File: config.mk
export PLATFORM = ihp-sg13g2
export DESIGN_NAME = sram_port_arbiter
export DESIGN_NICKNAME = d
export VERILOG_FILES = /design/src/rtl/sram_port_arbiter.sv
export SDC_FILE = /design/constraint.sdc
export NUM_CORES = 1
export LEC_CHECK = 0
export BUFFER_PORTS_ARGS = -buffer_cell sg13g2_buf_2
export CORE_UTILIZATION = 40
export DETAILED_ROUTE_END_ITERATION = 6
export PLACE_DENSITY = 0.72
export RECOVER_POWER = 25
export SLEW_MARGIN = 20
export SYNTH_ARGS = -nofsm -noshare
export SYNTH_HDL_FRONTEND = slang
export SYNTH_SLANG_ARGS = --single-unit
File: constraint.sdc
create_clock -name clk -period 1.45 [get_ports clk]
set_input_delay 0.145 -clock clk [delete_from_list [all_inputs] [get_ports clk]]
set_output_delay 0.145 -clock clk [all_outputs]
set_load 0.02 [all_outputs]
File: src/rtl/sram_port_arbiter.sv
// Round-robin arbiter sharing one single-port SRAM between NUM_REQ requesters, with burst ownership and a beat cap.
// Latency: grant and SRAM drive are combinational in the request cycle; read data is returned one cycle later.
// Backpressure: a refused requester holds req_valid until req_ready; bursts rotate after MAX_BURST beats or a valid drop.
module sram_port_arbiter #(
    parameter int DATA_WIDTH = 32,
    parameter int ADDR_WIDTH = 10,
    parameter int NUM_REQ    = 3,
    parameter int MAX_BURST  = 16
) (
    input  logic                             clk,
    input  logic                             rst,
    input  logic [NUM_REQ-1:0]               req_valid,
    output logic [NUM_REQ-1:0]               req_ready,
    input  logic [NUM_REQ-1:0]               req_we,
    input  logic [NUM_REQ-1:0]               req_last,
    input  logic [NUM_REQ*ADDR_WIDTH-1:0]    req_addr,
    input  logic [NUM_REQ*DATA_WIDTH-1:0]    req_wdata,
    output logic [NUM_REQ-1:0]               rsp_valid,
    output logic [DATA_WIDTH-1:0]            rsp_rdata,
    output logic                             sram_en,
    output logic                             sram_we,
    output logic [ADDR_WIDTH-1:0]            sram_addr,
    output logic [DATA_WIDTH-1:0]            sram_wdata,
    input  logic [DATA_WIDTH-1:0]            sram_rdata,
    output logic [1:0]                       grant_id,
    input  logic                             stall_clr,
    output logic [15:0]                      stall_cnt
);

    localparam logic [0:0] ST_ARB = 1'b0;
    localparam logic [0:0] ST_OWN = 1'b1;
    localparam logic       BURST_EN = (MAX_BURST > 1);

    logic [0:0]            state_q, state_d;
    logic [1:0]            rr_ptr_q, rr_ptr_d;
    logic [1:0]            owner_q, owner_d;
    logic [7:0]            beat_cnt_q, beat_cnt_d;
    logic [NUM_REQ-1:0]    rsp_valid_q;
    logic [1:0]            grant_id_q;
    logic [15:0]           stall_cnt_q;
    logic [ADDR_WIDTH-1:0] addr_hold_q;
    logic [DATA_WIDTH-1:0] wdata_hold_q;

    logic                  gnt_vld;
    logic [1:0]            gnt_idx;
    logic [1:0]            cand;
    logic [ADDR_WIDTH-1:0] sel_addr;
    logic [DATA_WIDTH-1:0] sel_wdata;
    logic                  stall_hit;

    // Index of the next requester, wrapping at NUM_REQ.
    function automatic logic [1:0] next_idx(input logic [1:0] i);
        if (int'(i) == NUM_REQ - 1) return 2'd0;
        return i + 2'd1;
    endfunction

    // Pick the granted requester: owner during a burst, else first valid from rr_ptr upward.
    always_comb begin
        gnt_vld   = 1'b0;
        gnt_idx   = owner_q;
        cand      = rr_ptr_q;
        req_ready = '0;
        if (!rst) begin
            if (state_q == ST_OWN) begin
                gnt_vld = req_valid[owner_q];
            end else begin
                for (int k = 0; k < NUM_REQ; k++) begin
                    if (!gnt_vld && req_valid[cand]) begin
                        gnt_vld = 1'b1;
                        gnt_idx = cand;
                    end
                    cand = next_idx(cand);
                end
            end
            if (gnt_vld) req_ready[gnt_idx] = 1'b1;
        end
    end

    assign sel_addr  = req_addr[int'(gnt_idx)*ADDR_WIDTH +: ADDR_WIDTH];
    assign sel_wdata = req_wdata[int'(gnt_idx)*DATA_WIDTH +: DATA_WIDTH];
    assign sram_en    = |(req_valid & req_ready);
    assign sram_we    = sram_en & req_we[gnt_idx];
    // Address and data hold their last driven value while the SRAM is idle.
    assign sram_addr  = sram_en ? sel_addr  : addr_hold_q;
    assign sram_wdata = sram_en ? sel_wdata : wdata_hold_q;
    assign stall_hit  = |(req_valid & ~req_ready);

    // Burst ownership and round-robin pointer next-state.
    always_comb begin
        state_d    = state_q;
        rr_ptr_d   = rr_ptr_q;
        owner_d    = owner_q;
        beat_cnt_d = beat_cnt_q;
        if (state_q == ST_ARB) begin
            if (gnt_vld) begin
                if (!req_last[gnt_idx] && BURST_EN) begin
                    state_d    = ST_OWN;
                    owner_d    = gnt_idx;
                    beat_cnt_d = 8'd1;
                end else begin
                    rr_ptr_d = next_idx(gnt_idx);
                end
            end
        end else begin
            // Dropping valid, ending the burst, or hitting the cap all hand the port on.
            if (!req_valid[owner_q] || req_last[owner_q] ||
                (int'(beat_cnt_q) + 1 == MAX_BURST)) begin
                state_d    = ST_ARB;
                rr_ptr_d   = next_idx(owner_q);
                beat_cnt_d = 8'd0;
            end else begin
                beat_cnt_d = beat_cnt_q + 8'd1;
            end
        end
    end

    // State, response tagging, grant record, stall counter and idle-hold registers.
    always_ff @(posedge clk) begin
        if (rst) begin
            state_q      <= ST_ARB;
            rr_ptr_q     <= 2'd0;
            owner_q      <= 2'd0;
            beat_cnt_q   <= 8'd0;
            rsp_valid_q  <= '0;
            grant_id_q   <= 2'd0;
            stall_cnt_q  <= 16'd0;
            addr_hold_q  <= '0;
            wdata_hold_q <= '0;
        end else begin
            state_q     <= state_d;
            rr_ptr_q    <= rr_ptr_d;
            owner_q     <= owner_d;
            beat_cnt_q  <= beat_cnt_d;
            rsp_valid_q <= (sram_en && !sram_we) ? req_ready : '0;
            if (sram_en) begin
                grant_id_q   <= gnt_idx;
                addr_hold_q  <= sel_addr;
                wdata_hold_q <= sel_wdata;
            end
            if (stall_clr)
                stall_cnt_q <= 16'd0;
            else if (stall_hit && stall_cnt_q != 16'hFFFF)
                stall_cnt_q <= stall_cnt_q + 16'd1;
        end
    end

    assign rsp_valid = rsp_valid_q;
    assign rsp_rdata = sram_rdata;
    assign grant_id  = grant_id_q;
    assign stall_cnt = stall_cnt_q;

endmodule

Word level (Yosys, flattened, before mapping)
Index checks and enable logic that the tools add are counted.
Word-level totals
  output and inout port bits: 100
  input port bits: 170
  logic and storage cells: 134
  register bits: 76
Cells by class
  $add $sub $neg: 7
  bitwise operators: 7
  multiply operators: 1
  shifts and indexed selects: 2
  multiplexer cells: 73
  order comparisons: 7
  reductions and logical operators: 20
  equal/unequal tests: 8
Operators by type and width (count)
  $shiftx A96 B8 Y32: 1
  $mux W2: 22
  $mux W1: 35
  $mux W32: 1
  $mux W8: 4
  $shiftx A30 B7 Y10: 1
  $lt A2 B3 Y1 const B: 6
  $add A16 B1 Y16 const B: 1
  $ne A16 B16 Y1 const B: 1
  $bmux W1 S2: 7
  $mux W10: 1
  $add A8 B1 Y9 const B: 1
  $eq A9 B5 Y1 const B: 1
  $add A2 B1 Y2 const B: 4
  $add A8 B1 Y8 const B: 1
  $eq A2 B2 Y1 const B: 4
  $and A3 B3 Y3: 2
  $mux W3: 2
  $reduce_and A3 Y1: 2
  $reduce_or A3 Y1: 2
  $logic_and A1 B1 Y1: 5
  $mul A2 B3 Y5 const B: 1
  $logic_not A1 Y1: 4
  $reduce_bool A2 Y1: 2
  10 further kinds: 14

Logic depth before layout (Yosys ltp)
Gate-level depths: netlist (run 1).
  depth in word-level cells: 33
  depth in mapped cells: 11
  mapped depth without buffers: 7

Worst setup path after synthesis (run 1)
Ideal clock, no wire load.
  path type: flip-flop to flip-flop
  start point: register owner_q[0]
  end point: register addr_hold_q[8]
  cell stages (with the launch flop): 11
  clock period less this slack: 1493 ps
  setup time: 122 ps
  path slack: -43 ps
  required time: 1328 ps
  buffers on the path: 3
  data arrival time: 1371 ps
  cells stage by stage: dfrbpq_1 buf_16 nor2b_2 a22oi_1 a221oi_1 buf_8 buf_16 mux2_2 a22oi_1 a21oi_1 nor2b_1
Between the ends
  word-level cells in the longest chain between the ends: 14
  elaborated cells on any way between the ends: 22
  those cells by class: mul (1); order compare (2); shift (1); mux (15); bitwise (1); reduce/logical (2)
Ends and longest elaborated chain
  start: declaration: RTL line 36  | logic [1:0] owner_q, owner_d;
  start signal: assignment: RTL line 132  | owner_q <= owner_d;
  parallel branches: the longest is 13 deep, another holds $mul A2 B3 Y5
  $mux W10 (*)
  via sram_addr[8]: RTL line 22  | output logic [ADDR_WIDTH-1:0] sram_addr,
  end signal: assignment: RTL line 137  | addr_hold_q <= sel_addr;
  end: declaration: RTL line 41  | logic [ADDR_WIDTH-1:0] addr_hold_q;
Mark *: on every way through the listed nets, which the timed path passes. The select of a mux whose other input is x is not followed.
A chain may end at the register's enable or synchronous reset.

Worst setup path after layout (run 1)
  start point: register rr_ptr_q[0]
  end point: output port sram_wdata[25]
Between the ends
  word-level cells in the longest chain between the ends: 29
  elaborated cells on any way between the ends: 52
  those cells by class: add/sub (2); order compare (2); eq/ne (2); shift (1); mux (38); bitwise (1); reduce/logical (6)
Ends and longest elaborated chain
  start: declaration: RTL line 35  | logic [1:0] rr_ptr_q, rr_ptr_d;
  start signal: assignment: RTL line 131  | rr_ptr_q <= rr_ptr_d;
  $eq A2 B2 Y1: RTL line 53  | if (int'(i) == NUM_REQ - 1) return 2'd0;
  $mux W1: RTL line 53
  $mux W1: RTL line 64  | if (state_q == ST_OWN) begin
  $mux W1: RTL line 63  | if (!rst) begin
  $mux W2: RTL line 54  | return i + 2'd1;
  $mux W2: RTL line 64
  $mux W2: RTL line 63
  $eq A2 B2 Y1: RTL line 53
  [... 13 more ...]
  $logic_and A1 B1 Y1 (implied by the code): RTL line 75  | if (gnt_vld) req_ready[gnt_idx] = 1'b1;
  $mux W1 (implied by the code): RTL line 75
  $demux W1 S2: RTL line 75
  $mux W3: RTL line 75
  $mux W3: RTL line 63
  $and A3 B3 Y3: RTL line 81  | assign sram_en = |(req_valid & req_ready);
  $reduce_or A3 Y1: RTL line 81
  $mux W32 (*)
  end: declaration: RTL line 23  | output logic [DATA_WIDTH-1:0] sram_wdata,
Every way passes the cells marked *; elsewhere a longest branch is shown, timed or not. The select of a mux whose other input is x is not followed.

==> flow_metrics.tcl, run 1 <==
set metrics [dict create \
    crit_chain "nand2b_2 > a22oi_1 > a221oi_1 > buf_8 > buf_16 > buf_16 > mux2_1 > a22oi_1 > a21oi_2 > buf_8" \
    n_tap_cell 0 \
    p_int_mw 5.870 \
    drtAntennaViolNets 0 \
    clk_latency_ns 0.29 \
    postLayoutCoreUtil_pct 64.78 \
    grt-ovfl-total 0 \
    cts.htree.levels 4 \
    syn2layout_area_growth_pct 56.19 \
    reg2reg_depth 17 \
    power_frac_clock_pct 31.3 \
    worst_pin_slew_ns 0.2479 \
    io_buffers 205 \
    p_seq_share_pct 40.9 \
    clk_path_buf_depth 2 \
    min_period_ns 1.947 \
    finalCritPeriodShare_pct 134.3 \
    swShare_pct 21.83 \
    n_antenna_cell 0 \
    core_um2 22360 \
    critPathKind "reg2out" \
    drv_fanout 1 \
    rsz0062_at_grt "yes" \
    combinationalPowerShare_pct 27.8 \
    timing.fmax_mhz 513.6 \
    multiInputGateArea_um2 4756 \
    ios 270 \
    drc 2 \
    synth_area_leaders "dfrbpq_1 (40%), a21oi_1 (7.5%), mux2_1 (7.2%)" \
    die_area_um2 35070 \
    nets 1182 \
    synth_cells 599 \
    vias 5542 \
    start_util_pct 41.47 \
    grt_pass1_vias 5536 \
    relSlewSlack_pct 90.12 \
    synth_cell_type_count 37 \
    violations "DRC, fanout limit, setup timing" \
    hold_class "in2reg" \
    crit_fanout 8 \
    syn_avg_cell_area_um2 15.48 \
    worstSetupEndpointType "output port" \
    gp_congestion 0.6321 \
    cts_tree "done" \
    layout_common_cells "buf_2 (201), buf_1 (123), tiehi (76)" \
    drt_iter0_drc 271 \
    wire_per_inst_um 25.91 \
    fillers 1090 \
    p_per_area_nw_per_um2 518.5 \
    power.total_mw 7.510 \
    crit_path_max_incr_delay_ns 0.26 \
    antenna_found_initial 0 \
    ir_worst_vdd_uv 7742 \
    leakagePower_nw 632.6 \
    synth_flop_cell "dfrbpq_1" \
    die_y_um 187.3 \
    clkTransAtPathRegs_ns 0.03 \
    wl_um 26280 \
    ff_latch_area_um2 3729 \
    grt_pass1_wl_um 37890 \
    die_w_um 187.3 \
    ys_seq_area_share_pct 40.16 \
    post-dp-hpwl_um 18900 \
    finClkSkew_ns 0.01071 \
    status "finished, violations left" \
    holdBufCountCts 0 \
    clock_sinks 76 \
    synth_warnings 1 \
    p_switching_mw 1.639 \
    first_pass_iters 7 \
    final_common_cell "buf_2" \
    worst_path_max_delay_cell "a221oi_1" \
    maxCapViolCount 0 \
    root_buffer "buf_8" \
    via_per_inst 5.465 \
    hold_viol_final 0 \
    setup_viol 122 \
    cts-buffers-inserted 17 \
    cp-start-kind "register" \
    setup_ws_ns -0.4969 \
    yosysTopAreaCellShare_pct 40.16 \
    hold_depth 3 \
    drive_gt1_share_pct 37.28 \
    syn_area_um2 9273 \
    gr-usage-all-layers_pct 9.347 \
    ys_ff_latch 76 \
    rows 39 \
    grt_max_degree 17 \
    yosysTopAreaCell "dfrbpq_1" \
    final_max_slew_viol_count 0 \
    cp.required_ns 1.31 \
    worst-endpoint-arrival_ns 1.80 \
]
[state kept, by name, indices dropped and copies added (netlist names)]
| register | cells |
|---|---|
| grant_id | 2 |
| rr_ptr_q | 2 |
| rsp_valid | 3 |
| addr_hold_q | 10 |
| state_q | 1 |
| wdata_hold_q | 32 |
| stall_cnt | 16 |
| beat_cnt_q | 8 |
| owner_q | 2 |
[metal layers]
layer   track usage [%]  routed length, µm  vias to the layer above
Metal5                0                  0                        -
Metal4           0.1260                870                        0
Metal3            14.65              11270                      161
Metal2            23.62              14140                     2497
Metal1                -                  -                     2884
[worst paths after layout]
| path | startpoint | to | slack (ns) |
|---|---|---|---|
| setup / recovery | rr_ptr_q[0]$_SDFFE_PP0P_ | sram_wdata[25] | -0.50 |
| hold / removal | stall_clr | stall_cnt[14]$_SDFFE_PP0P_ | 0.07 |
| setup reg to reg | rr_ptr_q[0]$_SDFFE_PP0P_ | addr_hold_q[7]$_SDFF_PP0_ | -0.47 |
| hold reg to reg | grant_id[0]$_SDFFE_PP0P_ | grant_id[0]$_SDFFE_PP0P_ | 0.33 |
[cells by family after synthesis]
kind of cell           Yosys count  share of synthesized area, %
AO/OA/AOI/OAI                  163                         17.28
XOR/XNOR                         3                        0.4697
buffers and inverters           96                         11.96
flip-flops                      76                         40.16
multiplexers                    48                         9.609
other                            1                       0.07828
AND/OR/NAND/NOR                212                         20.45
[power groups by stage]
| stage | sequential (mW) | combinational (mW) | clock, mW |
|---|---|---|---|
| finish | 3.07 | 2.09 | 2.35 |
| global route | 3.08 | 2.22 | 2.47 |
| CTS | 3.07 | 1.81 | 2.39 |
| detailed placement | 3.09 | 1.43 | 0 |
| global placement | 3.09 | 1.42 | 0 |
| floorplan | 3.09 | 0.983 | 0 |
[cells in the mapped netlist, types with 13 or more instances]
cell type  count
dfrbpq_1      76
buf_8         13
or3_1         13
mux2_1        37
a21oi_1       77
inv_1         13
nor2_1        63
o21ai_1       30
nor2b_1       57
a22oi_1       47
nand2_1       15
buf_1         47
[area by class of cell]
cell class / count / share of cell area (%)
timing repair buffer: 401 / 31.75
tie: 76 / 3.808
clock inverter: 4 / 0.1503
sequential: 76 / 25.74
multi-input combinational: 426 / 32.83
inverter: 14 / 0.5386
clock buffer: 17 / 5.173
[worst max-delay path, delay by kind of cell, from the launching register on]
kind | cells | cell delay (ns)
compound gates | 4 | 0.62
buf+inv | 4 | 0.42
flops | 1 | 0.20
mux | 1 | 0.17
simple gates | 1 | 0.09
[through the flow]
step           area [µm²]  worst slack [ns]  std cells  setup TNS, ns  hold WS [ns]
2_1_floorplan        9927          -0.02432        674        -0.5342        0.2673
4_1_cts             13890           -0.4667       1011         -29.75       0.03756
6_report            14480           -0.4969       1014         -31.63       0.06573
3_3_place_gp        11900           -0.2305        914         -19.49        0.2901
5_1_grt             14480           -0.6119       1014         -44.90       0.06085
3_5_place_dp        11900           -0.2719        914         -23.67        0.2901
[timing repair]
item                       4_1_cts  5_1_grt
gates resized for setup         75       73
setup endpoints to repair      121      123
setup buffers                   84       38
pin swaps                       73       68
Note: power is estimated with default switching activity, not from simulation.
==> run 2, diff against run 1 <==
--- a/config.mk
+++ b/config.mk
@@ -8,7 +8,7 @@
 export BUFFER_PORTS_ARGS = -buffer_cell sg13g2_buf_2
 export CORE_UTILIZATION = 40
 export DETAILED_ROUTE_END_ITERATION = 6
-export PLACE_DENSITY = 0.72
+export PLACE_DENSITY = 0.69
 export RECOVER_POWER = 25
 export SLEW_MARGIN = 20
 export SYNTH_ARGS = -nofsm -noshare
==> constraint.sdc (replaced) <==
create_clock -name clk -period 1.8 [get_ports clk]
set_input_delay 0.18 -clock clk [delete_from_list [all_inputs] [get_ports clk]]
set_output_delay 0.18 -clock clk [all_outputs]
set_load 0.02 [all_outputs]
==> run 2 against run 1 <==
Effect of this change: the run ends with fanout limit, setup timing unresolved; critical path depth is 1 higher; first-iteration DRC count fell by 1.8%; die area is the same; critical endpoint is now sram_wdata[23].
==> flow_metrics.tcl, run 2 (synthesis gave the netlist of run 1 again) <==
set metrics [dict create \
    status "finished, violations left" \
    violations "fanout limit, setup timing" \
    ios 270 \
    gp_congestion 0.6167 \
    critPathKind "reg2out" \
    maxCapViolCount 0 \
    die_area_um2 35070 \
    post-dp-hpwl_um 17800 \
    final_max_slew_viol_count 0 \
    clkTransAtPathRegs_ns 0.03 \
    clk_latency_ns 0.30 \
    largest_register_ffs 32 \
    die_y_um 187.3 \
    relSlewSlack_pct 89.38 \
    r2r_end "wdata_hold_q[14]$_SDFF_PP0_" \
    hold_class "in2reg" \
    grt-ovfl-total 0 \
    r2r_slack_ns -0.10 \
    r2r-start "rr_ptr_q[0]$_SDFFE_PP0P_" \
    syn2layout_area_growth_pct 47.29 \
    start_util_pct 41.47 \
    crit_path_end "sram_wdata[23]" \
    cts_tree "done" \
    min_period_ns 1.956 \
    reg2reg_depth 17 \
    hold_slack_ns 0.1084 \
    crit_start "rr_ptr_q[0]$_SDFFE_PP0P_" \
    cp-start-kind "register" \
    worst_pin_slew_ns 0.2662 \
    antenna_found_initial 0 \
    finClkSkew_ns 0.007437 \
    gr-usage-all-layers_pct 8.874 \
    drive_gt1_share_pct 34.05 \
    cts-buffers-inserted 17 \
    final_common_cell "buf_2" \
    pre_cts_ws_ns -0.002917 \
    core_um2 22360 \
    setup_ws_ns -0.1562 \
    rsz0062_at_grt "yes" \
    first_pass_iters 5 \
    wl_um 24650 \
    via_per_inst 5.613 \
    clk_path_buf_depth 2 \
    clock_sinks 76 \
    tns_ns -2.107 \
    timing.fmax_mhz 511.2 \
    die_w_um 187.3 \
    cts.htree.levels 4 \
    nets 1146 \
    ir_worst_vdd_uv 11940 \
    vias 5490 \
    io_buffers 205 \
    layout_common_cells "buf_2 (204), buf_1 (113), tiehi (76)" \
    drv_fanout 1 \
    crit_fanout 7 \
    n_antenna_cell 0 \
    wire_per_inst_um 25.20 \
    setup_viol 42 \
    hold_viol_final 0 \
    max_flop_register "wdata_hold_q" \
    grt_pass1_wl_um 35970 \
    root_buffer "buf_8" \
    grt_pass1_vias 5481 \
    grt_max_degree 17 \
    power.total_mw 5.879 \
    cp.required_ns 1.62 \
    finalCritPeriodShare_pct 108.7 \
    worstSetupEndpointType "output port" \
    rows 39 \
    worst-endpoint-arrival_ns 1.78 \
    drc 0 \
    p_per_area_nw_per_um2 430.4 \
    n_tap_cell 0 \
    drt_iter0_drc 266 \
    leakagePower_nw 661.2 \
    holdBufCountCts 0 \
    drtAntennaViolNets 0 \
]
[run 2: per-stage QoR]
| step | cell area (µm²) | util (%) | instances |
|---|---|---|---|
| after floorplan | 9818 | - | 674 |
| after global placement | 11280 | 50.45 | 868 |
| after detailed placement | 11280 | 50.45 | 868 |
| after CTS | 12920 | 57.80 | 965 |
| after global routing | 13660 | 61.08 | 978 |
| final | 13660 | 61.08 | 978 |
[run 2: cell type report]
type | instances | area [µm²]
multi-input cells | 426 | 4658
repair buffers | 365 | 3870
fillers | 1151 | 8702
inverters | 14 | 78.02
flip-flops and latches | 76 | 3730
clock inverters | 4 | 21.77
tie cells | 76 | 551.6
clock buffers | 17 | 749.3
[run 2: critical path: stages, from the launching register on]
cell	delay [ns]
dfrbpq_2	0.20
nand2b_1	0.09
nand2_1	0.09
a221oi_1	0.22
buf_8	0.15
buf_16	0.08
buf_1	0.09
buf_8	0.08
mux2_1	0.16
a22oi_1	0.11
a21oi_2	0.12
buf_8	0.11
[run 2: where the power goes]
| part | switching [mW] | total (mW) | internal (mW) |
|---|---|---|---|
| Sequential | 0.0313 | 2.48 | 2.44 |
| Combinational | 0.684 | 1.51 | 0.825 |
| Clock | 0.559 | 1.89 | 1.33 |
| Total | 1.27 | 5.88 | 4.60 |
[run 2: worst min path at each step]
stage | from | endpoint | slack, ns | depth (start not counted)
after floorplan | stall_clr | stall_cnt[13]$_SDFFE_PP0P_ | 0.30 | 3
after global placement | grant_id[0]$_SDFFE_PP0P_ | grant_id[0]$_SDFFE_PP0P_ | 0.28 | 2
after detailed placement | grant_id[0]$_SDFFE_PP0P_ | grant_id[0]$_SDFFE_PP0P_ | 0.28 | 2
after CTS | stall_clr | stall_cnt[13]$_SDFFE_PP0P_ | 0.08 | 4
after global routing | stall_clr | stall_cnt[14]$_SDFFE_PP0P_ | 0.09 | 3
final | stall_clr | stall_cnt[13]$_SDFFE_PP0P_ | 0.11 | 4
[run 2: repair_timing]
action / 4_1_cts / 5_1_grt
pin swaps: 33 / 68
setup buffers: 76 / 43
gates resized for setup: 43 / 83
endpoints found under the setup margin: 43 / 55
[run 2: routing by layer]
metal	share of wire [%]	vias to the layer above	wire, µm	track usage [%]
Metal1	-	2806	-	-
Metal2	53	2517	12960	21.79
Metal3	44	165	10780	14.38
Metal4	3.6	2	892	0.1386
Metal5	0.097	-	24	0
==> run 3, diff against run 2 <==
--- a/config.mk
+++ b/config.mk
@@ -5,10 +5,11 @@
 export SDC_FILE = /design/constraint.sdc
 export NUM_CORES = 1
 export LEC_CHECK = 0
-export BUFFER_PORTS_ARGS = -buffer_cell sg13g2_buf_2
+export ABC_AREA = 1
+export BUFFER_PORTS_ARGS = -buffer_cell sg13g2_buf_4
 export CORE_UTILIZATION = 40
 export DETAILED_ROUTE_END_ITERATION = 6
-export PLACE_DENSITY = 0.69
+export PLACE_DENSITY = 0.7
 export RECOVER_POWER = 25
 export SLEW_MARGIN = 20
 export SYNTH_ARGS = -nofsm -noshare
==> run 3 against run 2 <==
Effect of this change: the flow still finishes with violations (fanout limit, setup timing); core utilization grew 13 points; flip-flop and latch count is the same; critical path type is now reg2reg; via count grew 7.7%; non-clock buffer count grew 85.
==> flow_metrics.tcl, run 3 <==
set metrics [dict create \
    cp.required_ns 1.96 \
    worst_pin_slew_ns 0.2420 \
    die_y_um 183.6 \
    clock_sinks 76 \
    post-dp-hpwl_um 21300 \
    relSlewSlack_pct 90.35 \
    crit_path_max_incr_delay_ns 0.23 \
    p_per_area_nw_per_um2 807.4 \
    yosysTopAreaCell "dfrbpq_1" \
    crit_chain "nor2_2 > nand2_1 > nor2b_2 > nand3_1 > nor2_1 > nor2_1 > nand2_1 > nand3_1 > nand2_2 > buf_1 > nand2_2 > inv_4 > buf_8 > buf_1 > a221oi_1 > buf_2 > buf_1 > buf_1 > buf_1 > buf_1 > buf_1 > buf_1 > buf_1 > nor3_1" \
    synth_cell_type_count 30 \
    io_buffers 205 \
    die_area_um2 33690 \
    min-delay-start "stall_clr" \
    yosys-top-cells-count "nor2_1 (103), dfrbpq_1 (76), nand2_1 (54)" \
    vias 5911 \
    final_common_cell "buf_4" \
    violations "fanout limit, setup timing" \
    drtAntennaViolNets 0 \
    core_um2 21240 \
    maxCapViolCount 0 \
    r2r-start "rr_ptr_q[1]$_SDFFE_PP0P_" \
    stdcell_area_um2 15810 \
    tns_ns -36.82 \
    r2r_slack_ns -0.58 \
    ys_ff_latch 76 \
    drive_gt1_share_pct 38.83 \
    r2r_end "wdata_hold_q[19]$_SDFF_PP0_" \
    antenna_found_initial 0 \
    root_buffer "buf_8" \
    rsz0062_at_grt "yes" \
    clkTransAtPathRegs_ns 0.03 \
    final_max_slew_viol_count 0 \
    synth_flop_cell "dfrbpq_1" \
    layout_common_cells "buf_4 (205), buf_1 (177), nor2_1 (78)" \
    worst_path_max_delay_cell "dfrbpq_2" \
    wl_um 28180 \
    hold_depth 4 \
    pre_cts_ws_ns -0.1942 \
    holdBufCountCts 0 \
    p_switching_mw 4.357 \
    grt_max_degree 17 \
    setup_viol 122 \
    worst-endpoint-arrival_ns 2.54 \
    gr-usage-all-layers_pct 10.92 \
    drt_iter0_drc 398 \
    min_to "stall_cnt[11]$_SDFFE_PP0P_" \
    syn_avg_cell_area_um2 14.45 \
    combinationalPowerShare_pct 60.9 \
    synth_cells 611 \
    n_antenna_cell 0 \
    drc 0 \
    hold_viol_final 0 \
    first_pass_iters 5 \
    finClkSkew_ns 0.01182 \
    power_frac_clock_pct 15.7 \
    die_w_um 183.6 \
    setup_ws_ns -0.5818 \
    start_util_pct 41.57 \
    cts.htree.levels 4 \
    p_seq_share_pct 23.4 \
    max_flop_register "wdata_hold_q" \
    finalCritPeriodShare_pct 132.3 \
    clk_path_buf_depth 2 \
    largest_register_ffs 32 \
    timing.fmax_mhz 419.9 \
    grt_pass1_wl_um 42050 \
    n_tap_cell 0 \
    hold_class "in2reg" \
    min_period_ns 2.382 \
    cts-buffers-inserted 17 \
    ios 270 \
    synth_area_leaders "dfrbpq_1 (42%), nor2_1 (8.5%), a221oi_1 (7.2%)" \
    nets 1255 \
    critPathKind "reg2reg" \
    placed_area_um2 13230 \
    wire_per_inst_um 25.69 \
    syn2layout_area_growth_pct 79.14 \
    grt-ovfl-total 0 \
    p_int_mw 8.410 \
    worstSetupEndpointType "register" \
    clk_latency_ns 0.29 \
    synth.most_common_cell "nor2_1" \
    gp_congestion 0.6303 \
    ys_seq_area_share_pct 42.18 \
    status "finished, violations left" \
    cp-start-kind "register" \
    reg2reg_depth 24 \
    yosysTopAreaCellShare_pct 42.18 \
    rows 38 \
    grt_pass1_vias 6177 \
    cts_tree "done" \
    leakagePower_nw 507.2 \
    via_per_inst 5.388 \
    crit_fanout 8 \
    swShare_pct 34.13 \
    path_common_cell "buf_1" \
    ir_worst_vdd_uv 13720 \
    syn_area_um2 8827 \
    synth_warnings 1 \
    hold_slack_ns 0.1275 \
    drv_fanout 1 \
]
[run 3: power groups by stage]
| stage | clock (mW) | combinational, mW | sequential, mW |
|---|---|---|---|
| floorplan | 0 | 2.77 | 2.96 |
| finish | 2.00 | 7.78 | 2.98 |
| CTS | 2.03 | 6.96 | 2.97 |
| global placement | 0 | 5.57 | 2.98 |
| global route | 2.10 | 8.32 | 3.00 |
| detailed placement | 0 | 5.65 | 2.99 |
[run 3: logic make-up after synthesis]
kind of cell    share of synthesized area [%]
compound gates                          17.43
xor+xnor                                2.467
buf+inv                                 9.332
flops                                   42.18
other cells                           0.08222
simple gates                            28.51
[run 3: routing by layer]
| layer | up-vias | wire length (µm) | track usage (%) |
|---|---|---|---|
| Metal5 | - | 133 | 0 |
| Metal4 | 6 | 1140 | 0.3728 |
| Metal3 | 209 | 12520 | 17.97 |
| Metal2 | 2672 | 14390 | 26.22 |
| Metal1 | 3024 | - | - |
[run 3: worst max-delay path: cells and delay by family (launching register included)]
kind | cells | cell delay (ns)
AO/OA/AOI/OAI | 1 | 0.08
AND/OR/NAND/NOR | 11 | 1.01
buffers and inverters | 12 | 0.92
flip-flops | 1 | 0.23
[run 3: layout make-up]
cell class | instances | area, µm²
Multi-Input combinational cell | 434 | 4569
Clock buffer | 27 | 821.9
Timing Repair Buffer | 450 | 5890
Fill cell | 906 | 5423
Clock inverter | 4 | 21.77
Tie cell | 76 | 551.6
Inverter | 30 | 228.6
Sequential cell | 76 | 3730
[run 3: worst max path at each step]
| stage | startpoint | to | cells after the start |
|---|---|---|---|
| floorplan | stall_cnt[2]$_SDFFE_PP0P_ | stall_cnt[13]$_SDFFE_PP0P_ | 18 |
| global placement | rr_ptr_q[1]$_SDFFE_PP0P_ | sram_wdata[8] | 18 |
| detailed placement | rr_ptr_q[1]$_SDFFE_PP0P_ | sram_wdata[8] | 18 |
| CTS | rr_ptr_q[1]$_SDFFE_PP0P_ | sram_wdata[19] | 17 |
| global route | rr_ptr_q[1]$_SDFFE_PP0P_ | wdata_hold_q[19]$_SDFF_PP0_ | 25 |
| finish | rr_ptr_q[1]$_SDFFE_PP0P_ | wdata_hold_q[19]$_SDFF_PP0_ | 24 |
[run 3: repair_timing]
action / in CTS / in global routing
pin swaps: 45 / 33
setup buffers: 88 / 25
endpoints found under the setup margin: 119 / 123
endpoints found under the hold margin: 0 / 0
resized for setup: 103 / 77
[run 3: metrics by stage]
stage                     cells  util, %  power, mW
final                      1097    74.46      12.77
after global routing       1097    74.46      13.43
after CTS                  1095    72.34      11.96
after detailed placement    984    62.32      8.636
after global placement      984    62.32      8.547
after floorplan             686        -      5.726
